**src/rtl/ring_buf_push_arbiter_pkg.sv**
```systemverilog
// Shared state encoding, constants and one-hot/binary helpers for ring_buf_push_arbiter.
// Define ARB_RETRY_LIMIT_EN to build the bounded-retry (drop) logic.
package ring_buf_push_arbiter_pkg;

  localparam int LEN_ARB_STATE = 2;
  localparam int N_UART_REQ    = 4;
`ifdef ARB_RETRY_LIMIT_EN
  localparam int LEN_ARB_RETRY = 8;
`endif

  typedef enum logic [LEN_ARB_STATE-1:0] {
    ARB_IDLE  = 2'd0,
    ARB_ISSUE = 2'd1,
    ARB_WAIT  = 2'd2
  } arb_state_t;

  // Helpers are sized for the largest supported requester count (16).
  function automatic logic [3:0] onehot_to_binary(input logic [15:0] i_onehot);
    logic [3:0] bin;
    bin = 4'd0;
    for (int i = 0; i < 16; i++) begin
      if (i_onehot[i]) begin
        bin = bin | 4'(i);
      end
    end
    return bin;
  endfunction

  function automatic logic [15:0] binary_to_onehot(input logic [3:0] i_bin);
    return 16'(1) << i_bin;
  endfunction

endpackage

```
**src/rtl/ring_buf_push_arbiter_rr_priority_select.sv**
```systemverilog
// Combinational round-robin pick: first valid requester at or after i_rr_ptr, wrapping.
module rr_priority_select
  import ring_buf_push_arbiter_pkg::*;
#(
  parameter int N_REQ      = 4,
  parameter int LEN_REQ_ID = 2
) (
  input  logic [N_REQ-1:0]      i_req_valid,
  input  logic [LEN_REQ_ID-1:0] i_rr_ptr,
  output logic [N_REQ-1:0]      o_win_onehot,
  output logic [LEN_REQ_ID-1:0] o_win_id,
  output logic                  o_any
);

  logic [N_REQ-1:0] w_mask;
  logic [N_REQ-1:0] w_upper;
  logic [N_REQ-1:0] w_pick;
  logic [15:0]      w_pick_ext;

  for (genvar gi = 0; gi < N_REQ; gi++) begin : g_mask
    assign w_mask[gi] = (gi >= int'(i_rr_ptr));
  end

  // Requests at/above the pointer take precedence; otherwise wrap to the bottom.
  assign w_upper      = i_req_valid & w_mask;
  assign w_pick       = (|w_upper) ? w_upper : i_req_valid;
  assign o_win_onehot = w_pick & (-w_pick);
  assign w_pick_ext   = 16'(o_win_onehot);
  assign o_win_id     = LEN_REQ_ID'(onehot_to_binary(w_pick_ext));
  assign o_any        = |i_req_valid;

endmodule

```
**src/rtl/ring_buf_push_arbiter.sv**
```systemverilog
// Round-robin arbiter sharing one ring_buf write port among N_REQ byte producers.
// Define ARB_RETRY_LIMIT_EN to drop a byte after RETRY_MAX refused pushes.
module ring_buf_push_arbiter
  import ring_buf_push_arbiter_pkg::*;
#(
  parameter int N_REQ      = N_UART_REQ,
  parameter int LEN_REQ_ID = 2,
  parameter int RETRY_MAX  = 255
) (
  input  logic               clk,
  input  logic               rst,
  input  logic [N_REQ-1:0]   req_valid,
  input  logic [N_REQ*8-1:0] req_data,
  output logic [N_REQ-1:0]   req_grant,
  output logic [N_REQ-1:0]   req_drop,
  output logic               buf_order,
  output logic [7:0]         buf_data,
  input  logic               buf_done,
  output logic               busy
);

  if (N_REQ < 2 || N_REQ > 16 || (2 ** LEN_REQ_ID) < N_REQ ||
      RETRY_MAX < 1 || RETRY_MAX > 255) begin : g_bad_cfg
    $error("ring_buf_push_arbiter: illegal parameter combination");
  end

  arb_state_t              r_state, w_state_next;
  logic [LEN_REQ_ID-1:0]   r_rr_ptr, w_rr_ptr_next;
  logic [LEN_REQ_ID-1:0]   r_win_id, w_win_id_next;
  logic [7:0]              r_buf_data, w_buf_data_next;
  logic                    r_buf_order, w_buf_order_next;
  logic [N_REQ-1:0]        r_grant;
  logic                    r_busy;
  logic                    w_grant_fire;

  logic [N_REQ-1:0]        w_sel_onehot;
  logic [LEN_REQ_ID-1:0]   w_sel_id;
  logic                    w_any;
  logic [7:0]              w_sel_byte;
  logic [7:0]              w_masked_byte [N_REQ];
  logic [LEN_REQ_ID-1:0]   w_ptr_after_win;
  logic [N_REQ-1:0]        w_win_onehot;

  rr_priority_select #(
    .N_REQ      (N_REQ),
    .LEN_REQ_ID (LEN_REQ_ID)
  ) u_select (
    .i_req_valid  (req_valid),
    .i_rr_ptr     (r_rr_ptr),
    .o_win_onehot (w_sel_onehot),
    .o_win_id     (w_sel_id),
    .o_any        (w_any)
  );

  for (genvar gi = 0; gi < N_REQ; gi++) begin : g_byte_mux
    assign w_masked_byte[gi] = w_sel_onehot[gi] ? req_data[gi*8 +: 8] : 8'h00;
  end

  always_comb begin
    w_sel_byte = 8'h00;
    for (int i = 0; i < N_REQ; i++) begin
      w_sel_byte = w_sel_byte | w_masked_byte[i];
    end
  end

  assign w_ptr_after_win = (r_win_id == LEN_REQ_ID'(N_REQ - 1)) ? '0
                                                                 : r_win_id + LEN_REQ_ID'(1);
  assign w_win_onehot    = N_REQ'(binary_to_onehot(4'(r_win_id)));

`ifdef ARB_RETRY_LIMIT_EN
  localparam logic [LEN_ARB_RETRY-1:0] RETRY_LIMIT = LEN_ARB_RETRY'(RETRY_MAX);

  logic [LEN_ARB_RETRY-1:0] r_retry_cnt, w_retry_cnt_next;
  logic [N_REQ-1:0]         r_drop;
  logic                     w_at_limit;
  logic                     w_drop_fire;

  assign w_at_limit = (r_retry_cnt == RETRY_LIMIT);
`endif

  always_comb begin
    w_state_next     = r_state;
    w_rr_ptr_next    = r_rr_ptr;
    w_win_id_next    = r_win_id;
    w_buf_data_next  = r_buf_data;
    w_buf_order_next = 1'b0;
    w_grant_fire     = 1'b0;
`ifdef ARB_RETRY_LIMIT_EN
    w_drop_fire      = 1'b0;
`endif
    case (r_state)
      ARB_IDLE: begin
        if (w_any) begin
          w_win_id_next    = w_sel_id;
          w_buf_data_next  = w_sel_byte;
          w_buf_order_next = 1'b1;
          w_state_next     = ARB_ISSUE;
        end
      end
      ARB_ISSUE: begin
        w_state_next = ARB_WAIT;
      end
      ARB_WAIT: begin
        if (buf_done) begin
          w_grant_fire  = 1'b1;
          w_rr_ptr_next = w_ptr_after_win;
          w_state_next  = ARB_IDLE;
        end
`ifdef ARB_RETRY_LIMIT_EN
        else if (w_at_limit) begin
          w_drop_fire   = 1'b1;
          w_rr_ptr_next = w_ptr_after_win;
          w_state_next  = ARB_IDLE;
        end
`endif
        else begin
          // Buffer was full: re-issue the same latched byte for the same winner.
          w_buf_order_next = 1'b1;
          w_state_next     = ARB_ISSUE;
        end
      end
      default: begin
        w_state_next = ARB_IDLE;
      end
    endcase
  end

  always_ff @(posedge clk) begin
    if (rst) begin
      r_state     <= ARB_IDLE;
      r_rr_ptr    <= '0;
      r_win_id    <= '0;
      r_buf_data  <= 8'h00;
      r_buf_order <= 1'b0;
      r_grant     <= '0;
      r_busy      <= 1'b0;
    end else begin
      r_state     <= w_state_next;
      r_rr_ptr    <= w_rr_ptr_next;
      r_win_id    <= w_win_id_next;
      r_buf_data  <= w_buf_data_next;
      r_buf_order <= w_buf_order_next;
      r_grant     <= w_grant_fire ? w_win_onehot : '0;
      r_busy      <= (w_state_next != ARB_IDLE);
    end
  end

`ifdef ARB_RETRY_LIMIT_EN
  always_comb begin
    w_retry_cnt_next = r_retry_cnt;
    if (r_state == ARB_WAIT) begin
      if (buf_done || w_at_limit) begin
        w_retry_cnt_next = '0;
      end else begin
        w_retry_cnt_next = r_retry_cnt + LEN_ARB_RETRY'(1);
      end
    end
  end

  always_ff @(posedge clk) begin
    if (rst) begin
      r_retry_cnt <= '0;
      r_drop      <= '0;
    end else begin
      r_retry_cnt <= w_retry_cnt_next;
      r_drop      <= w_drop_fire ? w_win_onehot : '0;
    end
  end

  assign req_drop = r_drop;
`else
  assign req_drop = '0;
`endif

  assign req_grant = r_grant;
  assign buf_order = r_buf_order;
  assign buf_data  = r_buf_data;
  assign busy      = r_busy;

endmodule
```
**config.mk**
```make
export PLATFORM = ihp-sg13g2
export DESIGN_NAME = ring_buf_push_arbiter
export DESIGN_NICKNAME = d
export VERILOG_FILES = /design/src/rtl/ring_buf_push_arbiter_pkg.sv /design/src/rtl/ring_buf_push_arbiter_rr_priority_select.sv /design/src/rtl/ring_buf_push_arbiter.sv
export SDC_FILE = /design/constraint.sdc
export NUM_CORES = 1
export LEC_CHECK = 0
export BUFFER_PORTS_ARGS = -buffer_cell sg13g2_buf_2
export CAP_MARGIN = 5
export CORE_UTILIZATION = 48
export CTS_CLUSTER_SIZE = 6
export DETAILED_ROUTE_END_ITERATION = 16
export PLACE_DENSITY = 0.81
export SYNTH_ARGS = -nofsm -noshare
export SYNTH_HDL_FRONTEND = slang
export SYNTH_SLANG_ARGS = --single-unit
```
**constraint.sdc**
```tcl
create_clock -name clk -period 1 [get_ports clk]
set_input_delay 0.2 -clock clk [delete_from_list [all_inputs] [get_ports clk]]
set_output_delay 0.2 -clock clk [all_outputs]
set_load 0.005 [all_outputs]
```
==> After elaboration in Yosys (flattened, before gate mapping) <==
Cells that the tools add are included.
{ "totals": {"output_inout_bits": 18, "inputBits": 39, "wordCells": 46, "regBits": 20} }
{ "classes": {"n_reduce_logical": 7, "bitwise": 6, "n_addsub": 2, "n_eq_ne": 3, "shifts": 1, "n_mux": 17, "order_cmp": 3} }
{ "ops": {"columns": ["op", "n"], "rows": [
  ["2-to-1 mux 8 bit", 4],
  ["OR 8 bit", 3],
  ["bitwise AND 4 bit", 2],
  ["2-to-1 mux 2 bit", 4],
  ["OR reduction 4 bit", 2],
  ["2-to-1 mux 1 bit", 6],
  ["one-hot mux 2 bit (3 select lines)", 1],
  ["equality test 2 bit, second input constant", 2],
  ["greater-or-equal comparator 1 x 2 -> 1 bit, first input constant", 2],
  ["2-to-1 mux 4 bit", 1],
  ["negator 4 bit", 1],
  ["AND reduction 2 bit", 2],
  ["left shift 1 x 2 -> 4 bit, first input constant", 1],
  ["adder 2 x 1 -> 2 bit, second input constant", 1],
  ["equality test 2 x 1 -> 1 bit, second input constant", 1],
  ["greater-or-equal comparator 2 bit, first input constant", 1],
  ["logical NOT 2 bit", 1],
  ["one-hot mux 1 bit (2 select lines)", 1],
  ["nonzero test 2 bit", 1],
  ["OR reduction 2 bit", 1],
  ["NOT 1 bit", 1]
]} }

==> Depth between registers and ports, before layout <==
Gate-level depths: netlist (run 1).
{ "logic_depth": {"depth_word": 10, "ltp_mapped": 6, "ltp_nobuf": 5} }

==> Cells and area by module <==
Synthesis (run 1) repeated with hierarchy kept, for this count alone.
{ "unflattened": {"cells_unflattened": 137, "hier_area_um2": 2196.6} }
{ "by_module_without_submodules": {"columns": ["module", "instances", "seq_area_each_um2", "cells_per_inst", "area_each_um2"], "rows": [
  ["ring_buf_push_arbiter", 1, 979.8, 103, 1890.0],
  ["rr_priority_select", 1, 0.0, 34, 306.6]
]} }

==> Worst setup path after synthesis (run 1) <==
No wires, ideal clock.
{ "synth_timing": {"path_kind": "register to register", "from": "register r_rr_ptr[1]", "to": "register r_buf_data[0] (netlist: buf_data[0])", "arrival_ns": 0.752, "path_slack_ns": 0.110, "n_path_buf": 1, "t_required_ns": 0.862, "synth_period_minus_slack_ns": 0.890, "setup_time_ns": 0.138, "stages_incl_launch_ff": 7, "path_cell_list": "dfrbpq_1 buf_8 nor2b_2 o21ai_1 nor2b_2 a221oi_1 a221oi_1"} }
{ "synth_between": {"elab_chain_len": 10, "elab_cells_between_ends": 15, "cone_classes": "1 x add/sub; 3 x order compare; 5 x mux; 5 x bitwise; 1 x reduce/logical"} }
{ "synth_lines": {"columns": ["element", "line_no", "text"], "rows": [
  ["start: declaration", "ring_buf_push_arbiter.sv:28", "logic [LEN_REQ_ID-1:0] r_rr_ptr, w_rr_ptr_next;"],
  ["start signal: assignment", "ring_buf_push_arbiter.sv:139", "r_rr_ptr <= w_rr_ptr_next;"],
  ["greater-or-equal comparator 1 x 2 -> 1 bit or greater-or-equal comparator 2 bit (tied branches)", "ring_buf_push_arbiter_rr_priority_select.sv:21", "assign w_mask[gi] = (gi >= int'(i_rr_ptr));"],
  ["bitwise AND 4 bit *", "ring_buf_push_arbiter_rr_priority_select.sv:25", "assign w_upper = i_req_valid & w_mask;"],
  ["OR reduction 4 bit", "ring_buf_push_arbiter_rr_priority_select.sv:26", "assign w_pick = (|w_upper) ? w_upper : i_req_valid;"],
  ["2-to-1 mux 4 bit *", "ring_buf_push_arbiter_rr_priority_select.sv:26", null],
  ["negator 4 bit", "ring_buf_push_arbiter_rr_priority_select.sv:27", "assign o_win_onehot = w_pick & (-w_pick);"],
  ["bitwise AND 4 bit *", "ring_buf_push_arbiter_rr_priority_select.sv:27", null],
  ["2-to-1 mux 8 bit", "ring_buf_push_arbiter.sv:56", "assign w_masked_byte[gi] = w_sel_onehot[gi] ? req_data[gi*8 +: 8] : 8'h00;"],
  ["OR 8 bit (2 in series)", "ring_buf_push_arbiter.sv:62", "w_sel_byte = w_sel_byte | w_masked_byte[i];"],
  ["OR 8 bit *", "ring_buf_push_arbiter.sv:62", null],
  ["end signal: assignment", "ring_buf_push_arbiter.sv:141", "r_buf_data <= w_buf_data_next;"],
  ["end: declaration", "ring_buf_push_arbiter.sv:30", "logic [7:0] r_buf_data, w_buf_data_next;"]
]} }
Mark *: on every way between the ends. The rest lies on a longest branch, timed or not.
A chain may end at the register's enable or synchronous reset.

==> Worst setup path in the final report (run 1) <==
{ "layout_timing": {"from": "register r_rr_ptr[1]", "to": "register r_buf_data[4] (netlist: buf_data[4])"} }
The elaborated chain is that of the path after synthesis.

==> results.py, run 1 <==
metrics = {
    "run_status": {
        "status": "complete, but fails checks",
        "violations": "setup timing",
    },
    "detailed_routing": {
        "ant_nets": 0,
        "metal4_length_um": 269,
        "vias": 1189,
        "post_drt_wl_per_cell_um": 23.0,
        "drt-vias-per-instance": 5.61,
        "wl_metal2_um": 2840,
        "route.metal3.wl_um": 1750,
        "first_iter_violations": 126,
        "drc_errors": 0,
        "dr.pass1.iters": 4,
        "drt_wl_total_um": 4870,
    },
    "global_routing": {
        "grt_use_metal4_pct": 0,
        "gr-max-usage-layer": "Metal2",
        "grt_max_degree": 9,
        "grt.overflow.total": 0,
        "grtUsagemetal2_pct": 19.9,
        "grt_pass1_wl_um": 7350,
        "antenna_found_initial": 0,
        "use_metal3_pct": 9.31,
        "grt_usage_pct": 6.96,
        "grt_pass1_vias": 1157,
    },
    "clock_network": {
        "path_clk_slew_ns": 0.07,
        "numCtsBuffers": 5,
        "cts.sink_count": 20,
        "htreeDepth": 2,
        "cts_root_buffer": "buf_2",
        "clockBufferDepth": 2,
        "clk_latency_ns": 0.19,
        "cts_tree": "built",
    },
    "timing": {
        "hold_viol": 0,
        "fin_crit_ns": 1.05,
        "rsz0062_at_grt": "yes",
        "period_share_pct": 105,
        "drv_fanout": 0,
        "setup_tns_ns": -0.184,
        "setup_viol": 7,
        "fmax_mhz": 954,
        "fin_hold_ws_ns": 0.196,
        "worst_pin_slew_ns": 0.211,
        "slew_headroom_pct": 91.6,
        "drv_slew": 0,
        "skew_ns": 0.0158,
        "worst_slack_ns": -0.0485,
    },
    "layout": {
        "diodes": 0,
        "fill_cells": 169,
        "finalNetCount": 253,
        "final_cell_mix": "buf_2, tiehi, a221oi_1, dfrbpq_1",
        "drive_above_1_share_pct": 35.8,
        "final_common_cell": "buf_2",
        "layoutNonFillerInstCount": 212,
        "area_growth_pct": 42.2,
    },
    "floorplanning": {
        "die-area_um2": 9880,
        "fp.dieW_um": 99.4,
        "taps": 0,
        "start_util_pct": 51.6,
        "rows": 16,
        "coreArea_um2": 3860,
        "ios": 57,
        "die_h_um": 99.4,
    },
    "synth": {
        "ys_warn_count": 1,
        "syn_area_um2": 1990,
        "synth-seq-cells": 20,
        "ys_seq_area_share_pct": 49.2,
        "synth_top_area_share_pct": 49.2,
        "synth_top_cells_by_area": "dfrbpq_1, a221oi_1, a22oi_1, inv_1, a21oi_1",
        "postSynthCellCount": 120,
        "ys_types": 23,
        "synth_top_area_cell": "dfrbpq_1",
        "avgSynthCellArea_um2": 16.6,
    },
    "placement": {
        "dp_hpwl_um": 3920,
        "pre_cts_slack_ns": -0.120,
        "io_buffers": 52,
        "gp_congestion": 0.457,
        "dp.cells": 200,
    },
    "power_and_ir_drop": {
        "leakagePower_nw": 85.3,
        "intPower_mw": 1.42,
        "ir_drop_v": 0.00518,
        "pwr-share-seq_pct": 67.4,
        "power.density_nw_per_um2": 622,
        "combPwrFrac_pct": 17.8,
        "switching_share_pct": 19.1,
        "power_mw": 1.76,
        "switchingPower_mw": 0.337,
        "clkPwrFrac_pct": 14.7,
    },
    "job": {
        "max_cap_viol_count": 0,
    },
    "worst_setup_path": {
        "startpoint": "r_rr_ptr[1]",
        "r2r_cells": 7,
        "worstPathMaxFanout": 6,
        "required_ns": 1.04,
        "path_class": "register to register",
        "r2r_start": "r_rr_ptr[1]",
        "reg2reg_to": "buf_data[4]",
        "r2r_setup_slack_ns": -0.05,
        "cp-end-kind": "register",
        "cp-start-kind": "register",
        "cp.arrival_ns": 1.09,
        "cp-endpoint": "buf_data[4]",
    },
    "worst_hold_path": {
        "worstHoldPathType": "input pin to register",
        "min_path_cells": 2,
    },
}
==> per-layer routing <==
| metal | part of all wire [%] | vias to the layer above |
|---|---|---|
| Metal1 | - | 617 |
| Metal2 | 58 | 518 |
| Metal3 | 36 | 54 |
| Metal4 | 5.5 | 0 |
| Metal5 | 0 | - |
==> metrics by stage <==
step / cell area, µm² / util (%)
6_report: 2830 / 73.3
4_1_cts: 2770 / 71.8
2_1_floorplan: 2150 / -
5_1_grt: 2830 / 73.3
3_3_place_gp: 2670 / 69.2
3_5_place_dp: 2670 / 69.2
==> state kept, by name (all words and copies together), names as in the netlist <==
| signal | flops |
|---|---|
| r_rr_ptr | 2 |
| buf_data | 8 |
| busy | 1 |
| req_grant | 4 |
| buf_order | 1 |
| r_win_id | 2 |
| r_state | 2 |
==> power groups by stage <==
stage,logic (mW),clock network [mW],registers (mW)
floorplan,0.157,0,1.20
global placement,0.280,0,1.20
detailed placement,0.289,0,1.20
CTS,0.298,0.272,1.19
global route,0.347,0.309,1.19
finish,0.314,0.259,1.19
==> how the worst min path moves through the flow <==
stage / start / endpoint / slack (ns)
2_1_floorplan: r_state[1] / r_state[1] / 0.27
3_3_place_gp: r_state[1] / r_state[1] / 0.29
3_5_place_dp: r_state[1] / r_state[1] / 0.29
4_1_cts: rst / req_grant[1] / 0.18
5_1_grt: rst / req_grant[0] / 0.17
6_report: rst / req_grant[0] / 0.20
==> cells in the mapped netlist <==
| library cell | number |
|---|---|
| buf_2 | 2 |
| nor4_1 | 3 |
| nor2_1 | 7 |
| inv_1 | 12 |
| a22oi_1 | 8 |
| a21oi_2 | 1 |
| nand2_1 | 3 |
| nor2b_1 | 4 |
| or2_1 | 1 |
| or3_1 | 1 |
| nand2b_1 | 5 |
| tiehi | 1 |
| a221oi_1 | 18 |
| buf_8 | 2 |
| dfrbpq_1 | 20 |
| buf_1 | 6 |
| nor2b_2 | 4 |
| xnor2_1 | 1 |
| o21ai_1 | 6 |
| tielo | 1 |
| nor3_1 | 6 |
| a21o_1 | 1 |
| a21oi_1 | 7 |
==> area by class of cell <==
type / instances / area [µm²] / share of cell area, %
flip-flops and latches: 20 / 983 / 34.7
multi-input cells: 76 / 826 / 29.2
repair buffers: 75 / 737 / 26.0
tie cells: 24 / 174 / 6.15
inverters: 12 / 65.3 / 2.31
clock buffers: 5 / 45.4 / 1.60
==> worst max-delay path, cell delays in order, from the launching register on <==
cell and delay (ns):
dfrbpq_2 0.22, buf_8 0.08, nor2b_2 0.03, o21ai_1 0.08, nor2b_2 0.15, buf_8 0.10
a221oi_1 0.08, a221oi_1 0.16
==> cells by family (layout without fill, tap and decap cells) <==
logic type / after synthesis / count (layout) / share of synthesized area [%]
compound gates: 41 / 41 / 24.8
xor+xnor: 1 / 1 / 0.729
flops: 20 / 20 / 49.2
buf+inv: 22 / 92 / 8.75
other cells: 2 / 24 / 0.729
simple gates: 34 / 34 / 15.8
==> timing repair <==
item,in CTS,in global routing
resized for setup,2,3
endpoints found under the hold margin,0,0
setup buffers,3,4
hold buffers,0,0
endpoints found under the setup margin,8,9
pin swaps,7,7
cloned,0,0
(Power assumes the default switching activity.)
==> run 2, diff against run 1 <==
- clock period: 1 -> 1.2 ns (I/O delays scaled with it)
==> results.py, run 2 (synthesis results as in run 1) <==
metrics = {
    "layout": {
        "area_growth_pct": 33.4,
        "finalNetCount": 240,
        "largest_reg_flops": 8,
        "final_cell_mix": "buf_2, tiehi, dfrbpq_1, a221oi_1, inv_1",
        "diodes": 0,
        "layoutNonFillerInstCount": 199,
        "final_area_um2": 2650,
        "final_util_pct": 68.8,
        "final_common_cell": "buf_2",
        "drive_above_1_share_pct": 34.7,
        "fill_cells": 200,
    },
    "global_routing": {
        "grt_pass1_wl_um": 7250,
        "grt_max_degree": 9,
        "grt.overflow.total": 0,
        "grt_pass1_vias": 1114,
        "antenna_found_initial": 0,
        "grt_usage_pct": 6.99,
    },
    "placement": {
        "dp.cells": 192,
        "io_buffers": 52,
        "place_area_um2": 2590,
        "gp_congestion": 0.462,
        "pre_cts_slack_ns": 0.00346,
        "dp_hpwl_um": 4020,
    },
    "clock_network": {
        "clk_latency_ns": 0.20,
        "holdBufCountCts": 0,
        "numCtsBuffers": 5,
        "htreeDepth": 2,
        "clockBufferDepth": 2,
        "cts_tree": "built",
        "path_clk_slew_ns": 0.06,
        "cts.sink_count": 20,
        "cts_root_buffer": "buf_2",
    },
    "worst_hold_path": {
        "hp-start": "rst",
        "worstHoldPathType": "input pin to register",
        "hold_path_end": "r_rr_ptr[1]",
        "min_path_cells": 2,
    },
    "power_and_ir_drop": {
        "combPwrFrac_pct": 16.3,
        "pwr-share-seq_pct": 68.5,
        "intPower_mw": 1.17,
        "clkPwrFrac_pct": 15.2,
        "switchingPower_mw": 0.278,
        "switching_share_pct": 19.2,
        "ir_drop_v": 0.00459,
        "power_mw": 1.44,
        "power.density_nw_per_um2": 544,
        "leakagePower_nw": 90.2,
    },
    "timing": {
        "worst_pin_slew_ns": 0.204,
        "worst_slack_ns": 0.0844,
        "setup_tns_ns": 0,
        "period_share_pct": 93.0,
        "fmax_mhz": 896,
        "drv_fanout": 0,
        "fin_hold_ws_ns": 0.227,
        "setup_viol": 0,
        "drv_slew": 0,
        "slew_headroom_pct": 91.9,
        "fin_crit_ns": 1.12,
        "skew_ns": 0.0104,
        "hold_viol": 0,
    },
    "job": {
        "max_cap_viol_count": 0,
    },
    "detailed_routing": {
        "drc_errors": 0,
        "metal4_length_um": 228,
        "post_drt_wl_per_cell_um": 24.4,
        "wl_metal2_um": 2850,
        "drt_wl_total_um": 4850,
        "ant_nets": 0,
        "drt-vias-per-instance": 5.78,
        "first_iter_violations": 84,
        "vias": 1150,
        "route.metal3.wl_um": 1770,
        "dr.pass1.iters": 4,
    },
    "worst_setup_path": {
        "required_ns": 1.25,
        "r2r_cells": 7,
        "r2r_start": "r_rr_ptr[1]",
        "worstPathMaxFanout": 8,
        "r2r_setup_slack_ns": 0.08,
        "slowest_delay_ns": 0.22,
        "reg2reg_to": "buf_data[3]",
        "worstPathCellList": "buf_2, nor2b_2, o21ai_1, nor2b_2, buf_4, a221oi_1, a221oi_1",
        "cp.arrival_ns": 1.16,
        "cp-end-kind": "register",
        "slowest_stage": "dfrbpq_2",
        "cp-start-kind": "register",
        "path_class": "register to register",
    },
    "floorplanning": {
        "taps": 0,
        "rows": 16,
        "coreArea_um2": 3860,
        "ios": 57,
        "die-area_um2": 9880,
        "die_h_um": 99.4,
        "start_util_pct": 51.6,
        "fp.dieW_um": 99.4,
    },
    "run_status": {
        "status": "completed",
    },
}
==> run 2: cell count changes in the layout (fill, tap and decap cells not counted) <==
| cell | delta |
|---|---|
| buf_1 | -8 |
| buf_2 | -1 |
| buf_4 | +1 |
| buf_8 | -5 |
| dfrbpq_1 | +1 |
| dfrbpq_2 | -1 |
| nand2_1 | +1 |
| nand2_2 | -1 |
==> run 2: final cells by class <==
class,count,area (µm²),share of cell area [%]
flip-flops and latches,20,982,37.0
multi-input cells,76,822,31.0
repair buffers,62,566,21.3
tie cells,24,174,6.56
inverters,12,65.3,2.46
clock buffers,5,45.4,1.71
==> run 2: worst max-delay path by stage <==
stage            startpoint          end  cells past startpoint
6_report        r_rr_ptr[1]  buf_data[3]                      7
5_1_grt         r_rr_ptr[1]  buf_data[3]                      7
4_1_cts         r_rr_ptr[1]  buf_data[3]                      7
3_5_place_dp   req_valid[3]  buf_data[3]                      6
3_3_place_gp   req_valid[2]  buf_data[6]                      6
2_1_floorplan  req_valid[3]  buf_data[0]                      6
==> run 2: power groups by stage <==
stage	clock network, mW	logic, mW	registers, mW
3_5_place_dp	0	0.231	1.00
2_1_floorplan	0	0.131	1.00
6_report	0.220	0.235	0.989
4_1_cts	0.228	0.232	0.988
3_3_place_gp	0	0.223	1.00
5_1_grt	0.262	0.260	0.991
==> run 2: repair_timing <==
item	CTS	global route
endpoints found under the setup margin	0	7
gates resized for setup	0	1
setup buffers	0	2
==> run 2: per-layer routing <==
metal,vias up,share of wire (%),global-route usage (%)
Metal1,590,-,-
Metal4,0,4.7,0
Metal3,61,37,9.46
Metal2,499,59,19.8
Metal5,-,0,0
==> run 2: critical path, delay by kind of cell, from the launching register on <==
kind	cells	cell delay, ns
buf+inv	2	0.23
compound gates	3	0.34
flops	1	0.22
simple gates	2	0.17
==> run 3, diff against run 2 <==
- RECOVER_POWER: not set -> 25
==> results.py, run 3 (synthesis results as in run 1) <==
metrics = {
    "floorplanning": {
        "die-area_um2": 9880,
        "start_util_pct": 51.6,
        "coreArea_um2": 3860,
        "taps": 0,
        "ios": 57,
        "die_h_um": 99.4,
        "rows": 16,
        "fp.dieW_um": 99.4,
    },
    "worst_hold_path": {
        "hp-start": "rst",
        "min_path_cells": 2,
        "worstHoldPathType": "input pin to register",
        "hold_path_end": "r_rr_ptr[1]",
    },
    "clock_network": {
        "clockBufferDepth": 2,
        "path_clk_slew_ns": 0.06,
        "clk_latency_ns": 0.20,
        "cts_root_buffer": "buf_2",
        "cts_tree": "built",
        "htreeDepth": 2,
        "numCtsBuffers": 5,
        "cts.sink_count": 20,
    },
    "power_and_ir_drop": {
        "leakagePower_nw": 89.6,
        "power.density_nw_per_um2": 546,
        "ir_drop_v": 0.00457,
        "power_mw": 1.44,
    },
    "detailed_routing": {
        "wl_metal2_um": 2780,
        "post_drt_wl_per_cell_um": 24.4,
        "dr.pass1.iters": 4,
        "drc_errors": 0,
        "drt-vias-per-instance": 5.76,
        "drt_wl_total_um": 4850,
        "ant_nets": 0,
        "metal4_length_um": 301,
        "first_iter_violations": 82,
        "vias": 1146,
        "route.metal3.wl_um": 1770,
    },
    "worst_setup_path": {
        "r2r_start": "r_rr_ptr[1]",
        "cp.arrival_ns": 1.16,
        "worstPathMaxFanout": 8,
        "cp-start-kind": "register",
        "slowest_stage": "dfrbpq_2",
        "path_class": "register to register",
        "cp-end-kind": "register",
        "r2r_cells": 7,
        "r2r_setup_slack_ns": 0.09,
        "reg2reg_to": "buf_data[3]",
        "crit_buf_inv": 2,
        "crit_family": "compound AO/OA/AOI/OAI gates",
        "required_ns": 1.25,
        "worstPathCellList": "buf_2, nor2b_2, o21ai_1, nor2b_2, buf_4, a221oi_1, a221oi_1",
        "slowest_delay_ns": 0.22,
    },
    "timing": {
        "fin_crit_ns": 1.11,
        "fmax_mhz": 898,
        "drv_fanout": 0,
        "drv_slew": 0,
        "period_share_pct": 92.8,
        "slew_headroom_pct": 92.0,
        "hold_viol": 0,
        "worst_pin_slew_ns": 0.202,
        "skew_ns": 0.0102,
        "setup_viol": 0,
    },
    "global_routing": {
        "grt_pass1_vias": 1114,
        "grt_pass1_wl_um": 7250,
        "grt.overflow.total": 0,
        "grt_usage_pct": 6.99,
        "antenna_found_initial": 0,
        "grt_max_degree": 9,
    },
    "placement": {
        "gp_congestion": 0.462,
        "place_area_um2": 2590,
        "dp_hpwl_um": 4020,
        "io_buffers": 52,
    },
    "job": {
        "max_cap_viol_count": 0,
    },
    "layout": {
        "final_area_um2": 2640,
        "final_util_pct": 68.4,
        "final_cell_mix": "buf_2, tiehi, dfrbpq_1, a221oi_1, inv_1",
        "drive_above_1_share_pct": 31.2,
        "finalNetCount": 240,
        "largest_reg_flops": 8,
        "area_growth_pct": 32.7,
        "diodes": 0,
        "fill_cells": 204,
        "final_common_cell": "buf_2",
    },
    "run_status": {
        "status": "completed",
    },
}
==> run 3: changes by cell type in the layout (fill, tap and decap cells not counted) <==
cell / previous run / this run
buf_1: 4 / 11
buf_2: 61 / 54
==> run 3: timing repair <==
item                       CTS  global route
setup buffers                0             2
gates resized for setup      0             1
setup endpoints to repair    0             7
hold buffers                 0             0
==> run 3: area by class of cell <==
cell class / instances / area (µm²) / area share, %
Sequential cell: 20 / 982 / 37.2
Multi-Input combinational cell: 76 / 822 / 31.1
Timing Repair Buffer: 62 / 553 / 20.9
Tie cell: 24 / 174 / 6.59
Inverter: 12 / 65.3 / 2.47
Clock buffer: 5 / 45.4 / 1.72
==> run 3: report_power, final <==
| group | switching, mW | internal, mW |
|---|---|---|
| clock network | 0.138 | 0.0829 |
| registers | 0.0209 | 0.968 |
| logic | 0.119 | 0.113 |
==> run 3: metrics by stage <==
stage	std cells	worst slack (ns)	hold WS (ns)	TNS [ns]
global placement	192	0.0866	0.283	0
global route	199	-0.000589	0.187	-0.000589
CTS	197	0.0321	0.217	0
floorplan	142	0.283	0.265	0
detailed placement	192	0.00346	0.293	0
finish	199	0.0868	0.227	0
==> run 3: routing by layer <==
metal | share of wire, % | vias up | track usage (%)
Metal4 | 6.2 | 0 | 0
Metal3 | 37 | 62 | 9.46
Metal2 | 57 | 495 | 19.8
Metal1 | - | 589 | -
Metal5 | 0 | - | 0
==> run 3: how the worst max path moves through the flow <==
stage / startpoint / endpoint / slack [ns] / cells after the start
floorplan: req_valid[3] / buf_data[0] / 0.28 / 6
global placement: req_valid[2] / buf_data[6] / 0.09 / 6
detailed placement: req_valid[3] / buf_data[3] / 0.003 / 6
CTS: r_rr_ptr[1] / buf_data[3] / 0.03 / 7
global route: r_rr_ptr[1] / buf_data[3] / -0.0006 / 7
finish: r_rr_ptr[1] / buf_data[3] / 0.09 / 7
